`src/rtl/instr_fetch_unit_if.sv`:
```
// Bus bundle of the fetch stage: instruction-memory port, redirect input and
// the decode-side instruction stream. The master modport is the fetch unit.
//
// Handshakes:
//  - Memory: oIMemReq is a one-cycle pulse carrying oIMemAddr. At most one read
//    is outstanding. The memory answers with a one-cycle iIMemAck carrying
//    iIMemData, no earlier than the cycle after the request.
//  - Decode: an instruction moves to decode in every cycle where oValid and
//    iReady are both high. oValid never depends on iReady. While oValid is low,
//    oInstr/oPC/oOp/oFunct are zero.
//  - Redirect: iRedirect takes priority over any memory or decode transfer in
//    the same cycle.
interface instr_fetch_unit_if;
   logic        oIMemReq;
   logic [31:0] oIMemAddr;
   logic        iIMemAck;
   logic [31:0] iIMemData;
   logic        iRedirect;
   logic [31:0] iRedirectPC;
   logic        oValid;
   logic        iReady;
   logic [31:0] oInstr;
   logic [31:0] oPC;
   logic [5:0]  oOp;
   logic [5:0]  oFunct;

   modport master (
      output oIMemReq, oIMemAddr, oValid, oInstr, oPC, oOp, oFunct,
      input  iIMemAck, iIMemData, iRedirect, iRedirectPC, iReady
   );

   modport slave (
      input  oIMemReq, oIMemAddr, oValid, oInstr, oPC, oOp, oFunct,
      output iIMemAck, iIMemData, iRedirect, iRedirectPC, iReady
   );
endinterface

```
`src/rtl/instr_fetch_unit.sv`:
```
// Fetch stage: holds the fetch PC, issues single outstanding word reads,
// buffers returned words in a small FIFO and presents the head to decode.
// The head word/PC/valid are registers loaded with the next-cycle head, so the
// decode side sees only flop outputs.
module instr_fetch_unit #(
   parameter logic [31:0] RESET_PC   = 32'h0000_0000,
   parameter int          FIFO_DEPTH = 2
) (
   input  logic                iClk,
   input  logic                iReset,
   instr_fetch_unit_if.master  bus,
   output logic [1:0]          oFsmState
);

   localparam int PTR_W = $clog2(FIFO_DEPTH);
   localparam int CNT_W = $clog2(FIFO_DEPTH + 1);

   // IDLE: may request; WAIT: read in flight; DROP: read in flight, data stale
   typedef enum logic [1:0] {
      IDLE = 2'd0,
      WAIT = 2'd1,
      DROP = 2'd2
   } state_t;

   state_t            state;
   logic [31:0]       fetchPC;
   logic [31:0]       redirectPC;

   logic [31:0]       bufInstr [FIFO_DEPTH];
   logic [31:0]       bufPC    [FIFO_DEPTH];
   logic [PTR_W-1:0]  rdPtr;
   logic [PTR_W-1:0]  wrPtr;
   logic [PTR_W-1:0]  nextRdPtr;
   logic [CNT_W-1:0]  count;
   logic [CNT_W-1:0]  nextCount;

   logic              headValid;
   logic [31:0]       headInstr;
   logic [31:0]       headPC;
   logic [31:0]       nextHeadInstr;
   logic [31:0]       nextHeadPC;

   logic              reqNow;
   logic              push;
   logic              pop;

   // Low two bits of the redirect target are forced to zero (word fetch)
   assign redirectPC = bus.iRedirectPC & 32'hFFFF_FFFC;

   // Request/transfer qualifiers; redirect and reset suppress everything
   always_comb begin
      reqNow = 1'b0;
      push   = 1'b0;
      pop    = 1'b0;
      if (!iReset) begin
         reqNow = (state == IDLE) && (count < CNT_W'(FIFO_DEPTH)) && !bus.iRedirect;
         push   = (state == WAIT) && bus.iIMemAck && !bus.iRedirect;
         pop    = headValid && bus.iReady && !bus.iRedirect;
      end
   end

   // Next read pointer, occupancy and the head entry visible next cycle
   always_comb begin
      nextRdPtr = rdPtr;
      if (pop) begin
         nextRdPtr = rdPtr + 1'b1;
      end
      nextCount     = count + CNT_W'(push) - CNT_W'(pop);
      nextHeadInstr = '0;
      nextHeadPC    = '0;
      if (nextCount != '0) begin
         // A word pushed into the slot that becomes the head is not in storage yet
         if (push && (wrPtr == nextRdPtr)) begin
            nextHeadInstr = bus.iIMemData;
            nextHeadPC    = fetchPC;
         end else begin
            nextHeadInstr = bufInstr[nextRdPtr];
            nextHeadPC    = bufPC[nextRdPtr];
         end
      end
   end

   // Fetch FSM and fetch PC
   always_ff @(posedge iClk) begin
      if (iReset) begin
         state   <= IDLE;
         fetchPC <= RESET_PC;
      end else begin
         case (state)
            IDLE: begin
               if (bus.iRedirect) begin
                  fetchPC <= redirectPC;
               end else if (reqNow) begin
                  state <= WAIT;
               end
            end
            WAIT: begin
               if (bus.iRedirect) begin
                  fetchPC <= redirectPC;
                  state   <= bus.iIMemAck ? IDLE : DROP;
               end else if (bus.iIMemAck) begin
                  fetchPC <= fetchPC + 32'd4;
                  state   <= IDLE;
               end
            end
            DROP: begin
               // The stale read still completes; only then can a new one start
               if (bus.iRedirect) begin
                  fetchPC <= redirectPC;
               end
               if (bus.iIMemAck) begin
                  state <= IDLE;
               end
            end
            default: begin
               state <= IDLE;
            end
         endcase
      end
   end

   // FIFO pointers, occupancy and registered head; redirect flushes
   always_ff @(posedge iClk) begin
      if (iReset || bus.iRedirect) begin
         rdPtr     <= '0;
         wrPtr     <= '0;
         count     <= '0;
         headValid <= 1'b0;
         headInstr <= '0;
         headPC    <= '0;
      end else begin
         rdPtr     <= nextRdPtr;
         if (push) begin
            wrPtr <= wrPtr + 1'b1;
         end
         count     <= nextCount;
         headValid <= (nextCount != '0);
         headInstr <= nextHeadInstr;
         headPC    <= nextHeadPC;
      end
   end

   // FIFO storage write (contents are don't-care until counted)
   always_ff @(posedge iClk) begin
      if (push) begin
         bufInstr[wrPtr] <= bus.iIMemData;
         bufPC[wrPtr]    <= fetchPC;
      end
   end

   assign bus.oIMemReq  = reqNow;
   assign bus.oIMemAddr = (reqNow || (state == WAIT)) ? fetchPC : 32'h0;
   assign bus.oValid    = headValid;
   assign bus.oInstr    = headInstr;
   assign bus.oPC       = headPC;
   assign bus.oOp       = headInstr[31:26];
   assign bus.oFunct    = headInstr[5:0];
   assign oFsmState     = state;

endmodule

```
`src/flat_wrapper.sv`:
```
// flat-port wrapper written by rule: the top's interface ports become plain ports
module instr_fetch_unit_flat 
#(
   parameter logic [31:0] RESET_PC   = 32'h0000_0000,
   parameter int          FIFO_DEPTH = 2
)
  (iClk, iReset, oFsmState, bus_oIMemReq, bus_oIMemAddr, bus_oValid, bus_oInstr, bus_oPC, bus_oOp, bus_oFunct, bus_iIMemAck, bus_iIMemData, bus_iRedirect, bus_iRedirectPC, bus_iReady);
  instr_fetch_unit_if bus_i ();
  input  logic iClk;
  input  logic iReset;
  output logic [1:0] oFsmState;
  output wire logic [$bits(bus_i.oIMemReq)-1:0] bus_oIMemReq;
  output wire logic [$bits(bus_i.oIMemAddr)-1:0] bus_oIMemAddr;
  output wire logic [$bits(bus_i.oValid)-1:0] bus_oValid;
  output wire logic [$bits(bus_i.oInstr)-1:0] bus_oInstr;
  output wire logic [$bits(bus_i.oPC)-1:0] bus_oPC;
  output wire logic [$bits(bus_i.oOp)-1:0] bus_oOp;
  output wire logic [$bits(bus_i.oFunct)-1:0] bus_oFunct;
  input wire logic [$bits(bus_i.iIMemAck)-1:0] bus_iIMemAck;
  input wire logic [$bits(bus_i.iIMemData)-1:0] bus_iIMemData;
  input wire logic [$bits(bus_i.iRedirect)-1:0] bus_iRedirect;
  input wire logic [$bits(bus_i.iRedirectPC)-1:0] bus_iRedirectPC;
  input wire logic [$bits(bus_i.iReady)-1:0] bus_iReady;
  assign bus_oIMemReq = bus_i.oIMemReq;
  assign bus_oIMemAddr = bus_i.oIMemAddr;
  assign bus_oValid = bus_i.oValid;
  assign bus_oInstr = bus_i.oInstr;
  assign bus_oPC = bus_i.oPC;
  assign bus_oOp = bus_i.oOp;
  assign bus_oFunct = bus_i.oFunct;
  assign bus_i.iIMemAck = bus_iIMemAck;
  assign bus_i.iIMemData = bus_iIMemData;
  assign bus_i.iRedirect = bus_iRedirect;
  assign bus_i.iRedirectPC = bus_iRedirectPC;
  assign bus_i.iReady = bus_iReady;
  instr_fetch_unit #(.RESET_PC(RESET_PC), .FIFO_DEPTH(FIFO_DEPTH)) u_core (.iClk(iClk), .iReset(iReset), .bus(bus_i), .oFsmState(oFsmState));
endmodule
```
`config.mk`:
```
export PLATFORM = ihp-sg13g2
export DESIGN_NAME = instr_fetch_unit_flat
export DESIGN_NICKNAME = d
export VERILOG_FILES = /design/src/rtl/instr_fetch_unit_if.sv /design/src/rtl/instr_fetch_unit.sv /design/src/flat_wrapper.sv
export SDC_FILE = /design/constraint.sdc
export NUM_CORES = 1
export LEC_CHECK = 0
export BUFFER_PORTS_ARGS = -buffer_cell sg13g2_buf_2
export CAP_MARGIN = 20
export CORE_MARGIN = 22
export CORE_UTILIZATION = 52
export CTS_CLUSTER_DIAMETER = 40
export CTS_CLUSTER_SIZE = 5
export DETAILED_ROUTE_END_ITERATION = 10
export PLACE_DENSITY = 0.85
export SYNTH_ARGS = -nofsm -noshare
export SYNTH_HDL_FRONTEND = slang
export SYNTH_SLANG_ARGS = --single-unit
```
`constraint.sdc`:
```
create_clock -name iClk -period 1.36 [get_ports iClk]
set_input_delay 0.204 -clock iClk [delete_from_list [all_inputs] [get_ports iClk]]
set_output_delay 0.204 -clock iClk [all_outputs]
set_load 0.02 [all_outputs]
```
## Word level (Yosys, flattened, before mapping)

Memories as Yosys holds them, arrays and structs flattened. A register that Yosys moved wholly into a read port is not among the register bits.
Index checks and enable logic that the tools add are counted.

| word-level totals | value |
|---|---|
| input port bits | 69 |
| output and inout bits | 112 |
| word-level logic and storage cells | 54 |
| memories | 2 |
| register bits | 39 |
| RAM bits | 128 |

Memory list:

| memory | words | width | read ports | clocked after memory_dff | wr ports | RTL line | source |
|---|---|---|---|---|---|---|---|
| u_core.bufInstr | 2 | 32 | 1 | 1 | 1 | instr_fetch_unit.sv:29 | `logic [31:0] bufInstr [FIFO_DEPTH];` |
| u_core.bufPC | 2 | 32 | 1 | 1 | 1 | instr_fetch_unit.sv:30 | `logic [31:0] bufPC [FIFO_DEPTH];` |

| cells by class | value |
|---|---|
| eq/ne operators | 6 |
| order comparisons | 1 |
| multiplexer cells | 17 |
| add/sub/neg operators | 5 |
| reductions and logical operators | 16 |
| bitwise logic cells | 1 |

Operator list:

| kind | number |
|---|---|
| two-way mux 32 bit | 4 |
| one-hot mux 32 bit (2 select lines) | 1 |
| adder 32 x 3 -> 32 bit, second input constant | 1 |
| two-way mux 2 bit | 5 |
| logical AND 1 bit | 6 |
| two-way mux 1 bit | 6 |
| one-hot mux 2 bit (3 select lines) | 1 |
| != test 2 x 1 -> 1 bit, second input constant | 2 |
| nonzero test 2 bit | 2 |
| OR reduction 2 bit | 2 |
| != test 3 bit, second input constant | 1 |
| AND reduction 3 bit | 1 |
| adder 1 bit, second input constant | 2 |
| adder 2 x 1 -> 2 bit | 1 |
| equality test 2 x 1 -> 1 bit, second input constant | 1 |
| equality test 2 bit, second input constant | 1 |
| zero test 2 bit | 1 |
| logical OR 1 bit | 2 |
| less-than comparator 2 bit, second input constant | 1 |
| != test 2 bit, second input constant | 1 |
| AND reduction 2 bit | 1 |
| subtractor 2 x 1 -> 2 bit | 1 |
| zero test 1 bit | 1 |
| NOT 1 bit | 1 |

## Depth between registers and ports, before layout

Gate-level depths: netlist of the first run.

| depth | value |
|---|---|
| depth after elaboration | 9 |
| gate-level depth with buffers | 10 |
| gate-level depth less buffers | 5 |

## Least setup slack after synthesis of the first run

Ideal clock, no wire load.

| timing | value |
|---|---|
| kind | reg2reg |
| from | register u_core.fetchPC[13] |
| to | register u_core.fetchPC[23] |
| cell stages (with the launch flop) | 8 |
| data required time | 1.222 ns |
| buffers on the path | 2 |
| clock period less this slack | 1.337 ns |
| setup time | 0.138 ns |
| setup slack | 0.023 ns |
| arrival time | 1.199 ns |
| cells stage by stage | dfrbpq_1 > buf_16 > nand4_1 > nor4_2 > buf_8 > nand3_1 > or4_1 > a221oi_1 |

| on the way | value |
|---|---|
| longest elaborated chain between the ends | 4 |

RTL lines:

| what | RTL line | source |
|---|---|---|
| start, declared | instr_fetch_unit.sv:26 | `logic [31:0] fetchPC;` |
| start signal, assigned | instr_fetch_unit.sv:92 | `fetchPC <= redirectPC;` |
| start signal, assigned | instr_fetch_unit.sv:99 | `fetchPC <= redirectPC;` |
| start signal, assigned | instr_fetch_unit.sv:102 | `fetchPC <= fetchPC + 32'd4;` |
| adder 32 x 3 -> 32 bit | instr_fetch_unit.sv:102 |  |
| two-way mux 32 bit | instr_fetch_unit.sv:101 | `end else if (bus.iIMemAck) begin` |
| two-way mux 32 bit | instr_fetch_unit.sv:98 | `if (bus.iRedirect) begin` |
| one-hot mux 32 bit (2 select lines) | instr_fetch_unit.sv:89 | `case (state)` |

No other way between the ends. The select of a mux whose other input is x is not followed.
A chain may end at the register's enable or synchronous reset.

## Worst setup path in the final report of the first run

| timing | value |
|---|---|
| from | register u_core.fetchPC[9] |
| to | register u_core.fetchPC[23] |

Same word-level chain as after synthesis.

==> impl_metrics.toml, run 1 <==
[clock_network]
clk_latency_ns = 0.33
cts_tree = "built"
htree_num_levels = 3
clock_sinks = 223
cts_buffers = 59
cts_buffer_depth = 3
cts_root_buf = "buf_8"
clk_pin_slew_ns = 0.02

[power_and_ir_drop]
p_comb_share_pct = 7.1
peakVddDrop_mv = 13.0
netSwitchingFraction_pct = 17.5
seq_power_share_pct = 48.0
p_int_mw = 16.8
p_clk_share_pct = 44.9
p_leak_nw = 941
power_switching_mw = 3.55
power_density_nw_per_um2 = 675

[finish]
final_cell_area_um2 = 30100
nFillCells = 1432
multi_input_area_um2 = 8710
finalNetCount = 1809
area.sequential_um2 = 10900
num_antenna_cells = 0
area_growth_pct = 43.3
drive_gt1_share_pct = 28.8

[global_routing]
antenna_found_initial = 0
grt_max_degree = 9
grt.overflow.total = 0
track_usage_pct = 11.1
grt_pass1_wl_mm = 79.0
grt_pass1_vias = 10700

[routing]
antenna_left = 0
finalWirelength_mm = 57.2
drc_errors = 0
vias = 11600
viasPerCell = 6.59
top_layer_used = "Metal5"
wl_metal2_mm = 28.5
post_drt_wl_per_cell_um = 32.5
dr.pass1.iters = 6
metal3_length_mm = 22.5
dr_wl_metal4_mm = 6.15
dr.first_iter.drc_count = 903

[worst_setup_path]
end_kind = "flip-flop"
crit_start = "u_core.fetchPC[9]$_SDFFE_PP0P_"
crit_end = "u_core.fetchPC[23]$_SDFFE_PP0P_"
path_class = "reg -> reg"
path_depth = 8
r2r_start = "u_core.fetchPC[9]$_SDFFE_PP0P_"
ff2ff_path_depth = 8
path_buf_inv = 3
r2r-end = "u_core.fetchPC[23]$_SDFFE_PP0P_"
critPathLaunchType = "flip-flop"
cp_max_fo = 6
path_cells = "nand4_1 > buf_4 > nor4_2 > buf_2 > buf_1 > nand3_1 > or4_1 > a221oi_1"
cp_top_family = "simple AND/OR/NAND/NOR gates"
cpMaxStageDelayCell = "or4_1"
cp.arrival_ns = 1.64
rrSetupSlack_ns = -0.09
cp_data_required_time_ns = 1.54
max_stage_delay_ns = 0.20

[floorplanning]
die_area_um2 = 60100
initial_core_util_pct = 52.3
dieWidth_um = 245
die_h_um = 245
row_count = 53
core_area_um2 = 40200
io_pins = 181
taps = 0

[logic_synthesis]
synth_most_common_cell = "dfrbpq_1"
avgSynthCellArea_um2 = 18.7
synth_flop_cell = "dfrbpq_1"
yosysWarnings = 1
ys_seq_elements = 223
yosysSeqAreaShare_pct = 51.9
yosys-top-cells-area = "dfrbpq_1, mux2_1, a221oi_1, or4_1, a21oi_1"
yosysTopAreaCell = "dfrbpq_1"
synth_commonest_cells = "dfrbpq_1, mux2_1, buf_1"
yosysTopAreaCellShare_pct = 51.9
ys_types = 35
netlist_area_um2 = 21000
postSynthCellCount = 1124

[run_status]
violations = "negative setup slack"
status = "complete, but fails checks"

[sta]
setup_slack_ns = -0.0935
fmax_ghz = 0.688
finalHoldViolCount = 0
drv_fanout = 0
drv_slew = 0
final.min_clock_period_ns = 1.45
rsz0062_at_grt = "true"
max_slew.worst_pin.slew_ns = 0.291
max_slew_margin_pct = 88.4
setup_viol = 87
period_share_pct = 107
skew_ns = 0.0124
setup_tns_ns = -1.94

[min_path]
hp-class = "in -> reg"

[job]
max_cap_violations = 0

[placed_design]
place_area_um2 = 25700
port_buffers = 174
place_hpwl_mm = 38.9
gp_congestion = 0.563
## cells in the final DEF, fill, tap and decap left out, types with 45 or more instances in the layout
master,count
a21oi_1,60
a221oi_1,68
inv_1,74
buf_8,75
buf_16,62
dfrbpq_1,220
buf_1,150
tiehi,223
buf_4,45
nor4_1,68
or4_1,64
mux2_1,130
buf_2,228
## flip-flops by register name, indices dropped and copies added (netlist names), 2 cells and up
signal and count:
u_core.bufInstr 64, u_core.bufPC 60, u_core.bus.oInstr 32, u_core.bus.oPC 30
u_core.count 2, u_core.fetchPC 30, u_core.oFsmState 2
## power by group through the flow
stage	logic (mW)	registers [mW]	clock network (mW)
3_3_place_gp	1.16	9.76	0
6_report	1.44	9.76	9.14
2_1_floorplan	0.827	9.73	0
3_5_place_dp	1.20	9.79	0
4_1_cts	1.28	9.73	9.13
5_1_grt	1.54	9.78	9.43
## how the worst min path moves through the flow
| stage | start | endpoint | cells after the start |
|---|---|---|---|
| 4_1_cts | bus_iIMemData[14] | u_core.bus.oInstr[14]$_SDFF_PP0_ | 3 |
| 6_report | bus_iIMemData[10] | u_core.bus.oInstr[10]$_SDFF_PP0_ | 3 |
| 2_1_floorplan | u_core.bufInstr[1][0]$_DFFE_PP_ | u_core.bufInstr[1][0]$_DFFE_PP_ | 1 |
| 3_5_place_dp | u_core.bufPC[0][4]$_DFFE_PP_ | u_core.bufPC[0][4]$_DFFE_PP_ | 1 |
| 3_3_place_gp | u_core.bufInstr[1][10]$_DFFE_PP_ | u_core.bufInstr[1][10]$_DFFE_PP_ | 1 |
| 5_1_grt | bus_iIMemData[14] | u_core.bus.oInstr[14]$_SDFF_PP0_ | 3 |
## final cells by class
class / instances / area share (%)
Clock buffer: 67 / 9.29
Clock inverter: 15 / 0.307
Inverter: 66 / 1.20
Multi-Input combinational cell: 670 / 28.9
Sequential cell: 223 / 36.3
Tie cell: 227 / 5.47
Timing Repair Buffer: 493 / 18.6
## kinds of logic (layout without fill, tap and decap cells)
family / Yosys count / count (layout) / share of synthesized area [%]
other: 2 / 227 / 0.0690
AOI/OAI and AO/OA: 221 / 221 / 11.5
buffers and inverters: 229 / 641 / 9.01
and+or+nand+nor: 312 / 312 / 15.7
DFF: 223 / 223 / 51.9
xor gates and xnor gates: 4 / 4 / 0.276
muxes: 133 / 133 / 11.5
## per-layer routing
layer	up-vias	track usage (%)
Metal5	-	0
Metal2	5327	29.4
Metal3	906	16.0
Metal4	22	0.783
Metal1	5357	-
## worst min-delay path, cell delays in order
cell and delay, ns:
buf_2 0.07, inv_1 0.03, a21oi_1 0.05
## metrics by stage
stage | hold WS, ns | total power, mW | utilization, % | setup slack (ns) | instances
floorplan | 0.299 | 10.6 | - | 0.0229 | 1349
global placement | 0.308 | 10.9 | 64.0 | -0.0945 | 1648
detailed placement | 0.310 | 11.0 | 64.0 | -0.172 | 1648
CTS | 0.0365 | 20.1 | 72.1 | -0.0407 | 1737
global route | 0.0382 | 20.8 | 75.0 | -0.136 | 1761
finish | 0.0614 | 20.3 | 75.0 | -0.0935 | 1761
## timing repair
item / in CTS / in global routing
resized for setup: 56 / 143
setup endpoints to repair: 93 / 162
setup buffers: 7 / 24
pin swaps: 10 / 46
hold buffers: 0 / 0
No activity file was read; power rests on OpenSTA's default activity.
==> run 2, diff against run 1 <==
GPL_TIMING_DRIVEN = 0   (was unset)
==> impl_metrics.toml, run 2 (synthesized netlist as in run 1, its figures left out) <==
[global_routing]
grtUsagemetal2_pct = 35.7
gr-usage-metal4_pct = 1.98
track_usage_pct = 13.7
grt_max_degree = 9
grt_pass1_wl_mm = 94.4
antenna_found_initial = 0
use_metal3_pct = 19.3
grt.overflow.total = 0
grt.busiest_layer = "Metal2"
grt_pass1_vias = 11700

[clock_network]
htree_num_levels = 3
cts_root_buf = "buf_8"
cts_buffers = 58
cts_hold_buf = 0
cts_tree = "built"
clk_latency_ns = 0.34
clk_pin_slew_ns = 0.02
clock_sinks = 223
cts_buffer_depth = 3

[worst_setup_path]
cpMaxStageDelayCell = "dfrbpq_2"
path_class = "reg -> reg"
cp_top_family = "buffers and inverters"
path_buf_inv = 6
end_kind = "flip-flop"
cp.arrival_ns = 1.77
crit_start = "u_core.fetchPC[10]$_SDFFE_PP0P_"
cp_max_fo = 4
max_stage_delay_ns = 0.21
r2r_start = "u_core.fetchPC[10]$_SDFFE_PP0P_"
critPathLaunchType = "flip-flop"
cp_data_required_time_ns = 1.54
path_cells = "buf_16 > nand4_1 > buf_1 > nor4_2 > buf_8 > buf_16 > buf_1 > buf_8 > and2_2 > nand3_1 > a221oi_1"

[routing]
viasPerCell = 7.14
post_drt_wl_per_cell_um = 40.8
dr.pass1.iters = 6
vias = 13100
drc_errors = 0
dr.first_iter.drc_count = 1685
finalWirelength_mm = 74.8
antenna_left = 0

[sta]
max_slew.worst_pin.slew_ns = 0.269
drv_fanout = 0
whs_ns = 0.0613
period_share_pct = 117
final.min_clock_period_ns = 1.60
drv_slew = 0
setup_viol = 234
finalHoldViolCount = 0
max_slew_margin_pct = 89.3
setup_slack_ns = -0.238
fmax_ghz = 0.626
rsz0062_at_grt = "true"
skew_ns = 0.0174

[finish]
finalNetCount = 1883
largest_register_ffs = 64
final_util_pct = 82.8
top_register = "u_core.bufInstr"
area_growth_pct = 58.3
final_cell_area_um2 = 33300
final_common_cell = "buf_2"
layout_common_cells = "buf_2, tiehi, dfrbpq_1, buf_1, mux2_1"
num_antenna_cells = 0
final_cells = 1834
drive_gt1_share_pct = 33.9

[job]
max_cap_violations = 0

[power_and_ir_drop]
p_leak_nw = 841
peakVddDrop_mv = 30.5
power_density_nw_per_um2 = 626

[floorplanning]
taps = 0
dieWidth_um = 245
io_pins = 181
core_area_um2 = 40200
row_count = 53
die_h_um = 245
initial_core_util_pct = 52.3
die_area_um2 = 60100

[min_path]
min_from = "bus_iIMemData[24]"
hp-class = "in -> reg"

[run_status]
status = "complete, but fails checks"
violations = "negative setup slack"

[placed_design]
port_buffers = 172
place_area_um2 = 25000
dp.cells = 1634
dpl_worst_slack_ns = -0.870
gp_congestion = 0.562
place_hpwl_mm = 42.5
==> run 2: power by group <==
part,internal (mW),total [mW],switching [mW]
clock network,6.54,9.29,2.75
registers,9.54,9.77,0.228
logic,0.867,1.79,0.921
==> run 2: area by class of cell <==
cell class              count  area [um^2]
flip-flops and latches    223        10900
plain buffers             148         2350
repair buffers            420         6150
clock buffers              67         2800
clock inverters            13         76.2
inverters                  66          365
tie cells                 227         1650
fillers                  1195         6910
multi-input cells         670         8960
==> run 2: final timing paths <==
path | to | slack [ns] | cells past startpoint
min reg2reg | u_core.bufPC[1][14]$_DFFE_PP_ | 0.32 | 1
max reg2reg | u_core.fetchPC[19]$_SDFFE_PP0P_ | -0.24 | 11
min | u_core.bus.oInstr[24]$_SDFF_PP0_ | 0.06 | 3
max | u_core.fetchPC[19]$_SDFFE_PP0P_ | -0.24 | 11
==> run 2: per-stage QoR <==
step	power (mW)	TNS (ns)
after floorplan	10.6	0
after global placement	10.9	-36.03
after detailed placement	11.0	-127.24
after CTS	20.3	-3.18
after global routing	21.2	-33.13
final	20.9	-21.49
==> run 2: worst reg2reg max path, delay by kind of cell, from the launching register on <==
family / cells / stage delay (ns)
AOI/OAI and AO/OA: 1 / 0.17
and+or+nand+nor: 4 / 0.53
buffers and inverters: 6 / 0.55
DFF: 1 / 0.21
==> run 2: metal layers <==
layer	routed length, um	up-vias	share of wire (%)
Metal1	-	5500	-
Metal2	35700	6155	48
Metal3	28300	1399	38
Metal4	10600	38	14
Metal5	224	-	0.30
==> run 2: timing repair <==
action | in CTS | in global routing
pin swaps | 47 | 77
setup endpoints to repair | 244 | 221
gates resized for setup | 391 | 218
setup buffers | 52 | 88
==> run 3, diff against run 2 <==
PLACE_DENSITY = 0.78   (was 0.85)
==> impl_metrics.toml, run 3 (synthesized netlist as in run 1, its figures left out) <==
[sta]
skew_ns = 0.0114
max_slew.worst_pin.slew_ns = 0.348
rsz0062_at_grt = "true"
drv_fanout = 0
drv_slew = 0
period_share_pct = 118
final.min_clock_period_ns = 1.60
whs_ns = 0.0608
finalHoldViolCount = 0
setup_viol = 186
fmax_ghz = 0.626
setup_slack_ns = -0.239
max_slew_margin_pct = 86.1

[routing]
drc_errors = 0
antenna_left = 0
dr.pass1.iters = 5
viasPerCell = 6.81
post_drt_wl_per_cell_um = 37.4
vias = 12400
finalWirelength_mm = 68.1
dr.first_iter.drc_count = 1275

[global_routing]
antenna_found_initial = 0
track_usage_pct = 13.3
grt_pass1_wl_mm = 91.5
grt.overflow.total = 0
grt_pass1_vias = 11500
grt_max_degree = 9

[finish]
area_growth_pct = 53.3
top_register = "u_core.bufInstr"
final_common_cell = "buf_2"
final_cell_area_um2 = 32200
finalNetCount = 1866
num_antenna_cells = 0
largest_register_ffs = 64
layout_common_cells = "buf_2, tiehi, dfrbpq_1, buf_1, mux2_1"
drive_gt1_share_pct = 33.6

[worst_setup_path]
cp_max_fo = 8
path_class = "reg -> reg"
cp.arrival_ns = 1.79
end_kind = "flip-flop"
critPathLaunchType = "flip-flop"
cp_data_required_time_ns = 1.55

[power_and_ir_drop]
peakVddDrop_mv = 8.80
netSwitchingFraction_pct = 18.1
p_clk_share_pct = 45.3
p_int_mw = 17.2
power_switching_mw = 3.79
p_leak_nw = 865
power_mw = 21.0
seq_power_share_pct = 46.5
power_density_nw_per_um2 = 650
p_comb_share_pct = 8.2

[placed_design]
place_hpwl_mm = 41.8
gp_congestion = 0.553
port_buffers = 172
place_area_um2 = 25000

[floorplanning]
dieWidth_um = 245
core_area_um2 = 40200
io_pins = 181
taps = 0
die_h_um = 245
initial_core_util_pct = 52.3
die_area_um2 = 60100
row_count = 53

[clock_network]
clock_sinks = 223
cts_buffers = 61
clk_latency_ns = 0.34
cts_tree = "built"
htree_num_levels = 3
clk_pin_slew_ns = 0.02
cts_buffer_depth = 3
cts_hold_buf = 0
cts_root_buf = "buf_8"

[run_status]
status = "complete, but fails checks"
violations = "negative setup slack"

[job]
max_cap_violations = 0

[min_path]
hp-class = "in -> reg"
==> run 3: final timing paths <==
path,start,endpoint,slack (ns),cells past startpoint
worst min-delay path,bus_iRedirectPC[2],u_core.fetchPC[2]$_SDFFE_PP0P_,0.06,3
worst min register to register,u_core.bufPC[1][10]$_DFFE_PP_,u_core.bufPC[1][10]$_DFFE_PP_,0.32,1
worst max register to register,u_core.oFsmState[1]$_SDFFE_PP0P_,u_core.bus.oPC[28]$_SDFF_PP0_,-0.24,11
worst max-delay path,u_core.oFsmState[1]$_SDFFE_PP0P_,u_core.bus.oPC[28]$_SDFF_PP0_,-0.24,11
==> run 3: layout make-up <==
class | instances | area [um^2]
sequential | 223 | 10900
multi-input combinational | 670 | 8910
fill | 1315 | 7970
timing repair buffer | 401 | 5150
clock buffer | 71 | 2890
buffer | 147 | 2230
tie | 227 | 1650
inverter | 66 | 365
clock inverter | 13 | 81.6
==> run 3: per-layer routing <==
| metal | routed length, um | global-route usage, % | share of wire [%] | vias up |
|---|---|---|---|---|
| Metal5 | 184 | 0 | 0.27 | - |
| Metal4 | 8360 | 1.59 | 12 | 30 |
| Metal3 | 27100 | 19.6 | 40 | 1044 |
| Metal2 | 32400 | 33.6 | 48 | 5828 |
| Metal1 | - | - | - | 5481 |
==> run 3: critical path, stage by stage, from the launching register on <==
cell and delay (ns):
dfrbpq_2 0.20, nand3b_1 0.12, buf_4 0.12, xnor2_1 0.10, buf_2 0.11, o21ai_1 0.10
buf_2 0.12, buf_16 0.11, buf_16 0.08, buf_16 0.08, or4_1 0.23, a21oi_2 0.10
==> run 3: power by group through the flow <==
stage / clock (mW) / combinational [mW] / sequential (mW)
after global routing: 9.73 / 1.83 / 9.77
after floorplan: 0 / 0.827 / 9.73
after detailed placement: 0 / 1.23 / 9.76
final: 9.49 / 1.72 / 9.75
after CTS: 9.39 / 1.44 / 9.72
after global placement: 0 / 1.16 / 9.74
==> run 3: repair_timing <==
item,in CTS,in global routing
gates resized for setup,399,159
setup buffers,69,59
pin swaps,52,63
endpoints found under the setup margin,242,217
==> run 3: stage by stage <==
stage / setup slack (ns) / std cells / util, % / TNS (ns)
CTS: -0.108 / 1775 / 76.5 / -3.81
finish: -0.239 / 1818 / 80.2 / -16.32
global route: -0.288 / 1818 / 80.2 / -25.62
detailed placement: -0.793 / 1634 / 62.3 / -128.00
global placement: -0.307 / 1521 / 60.3 / -40.00
floorplan: 0.0229 / 1349 / - / 0
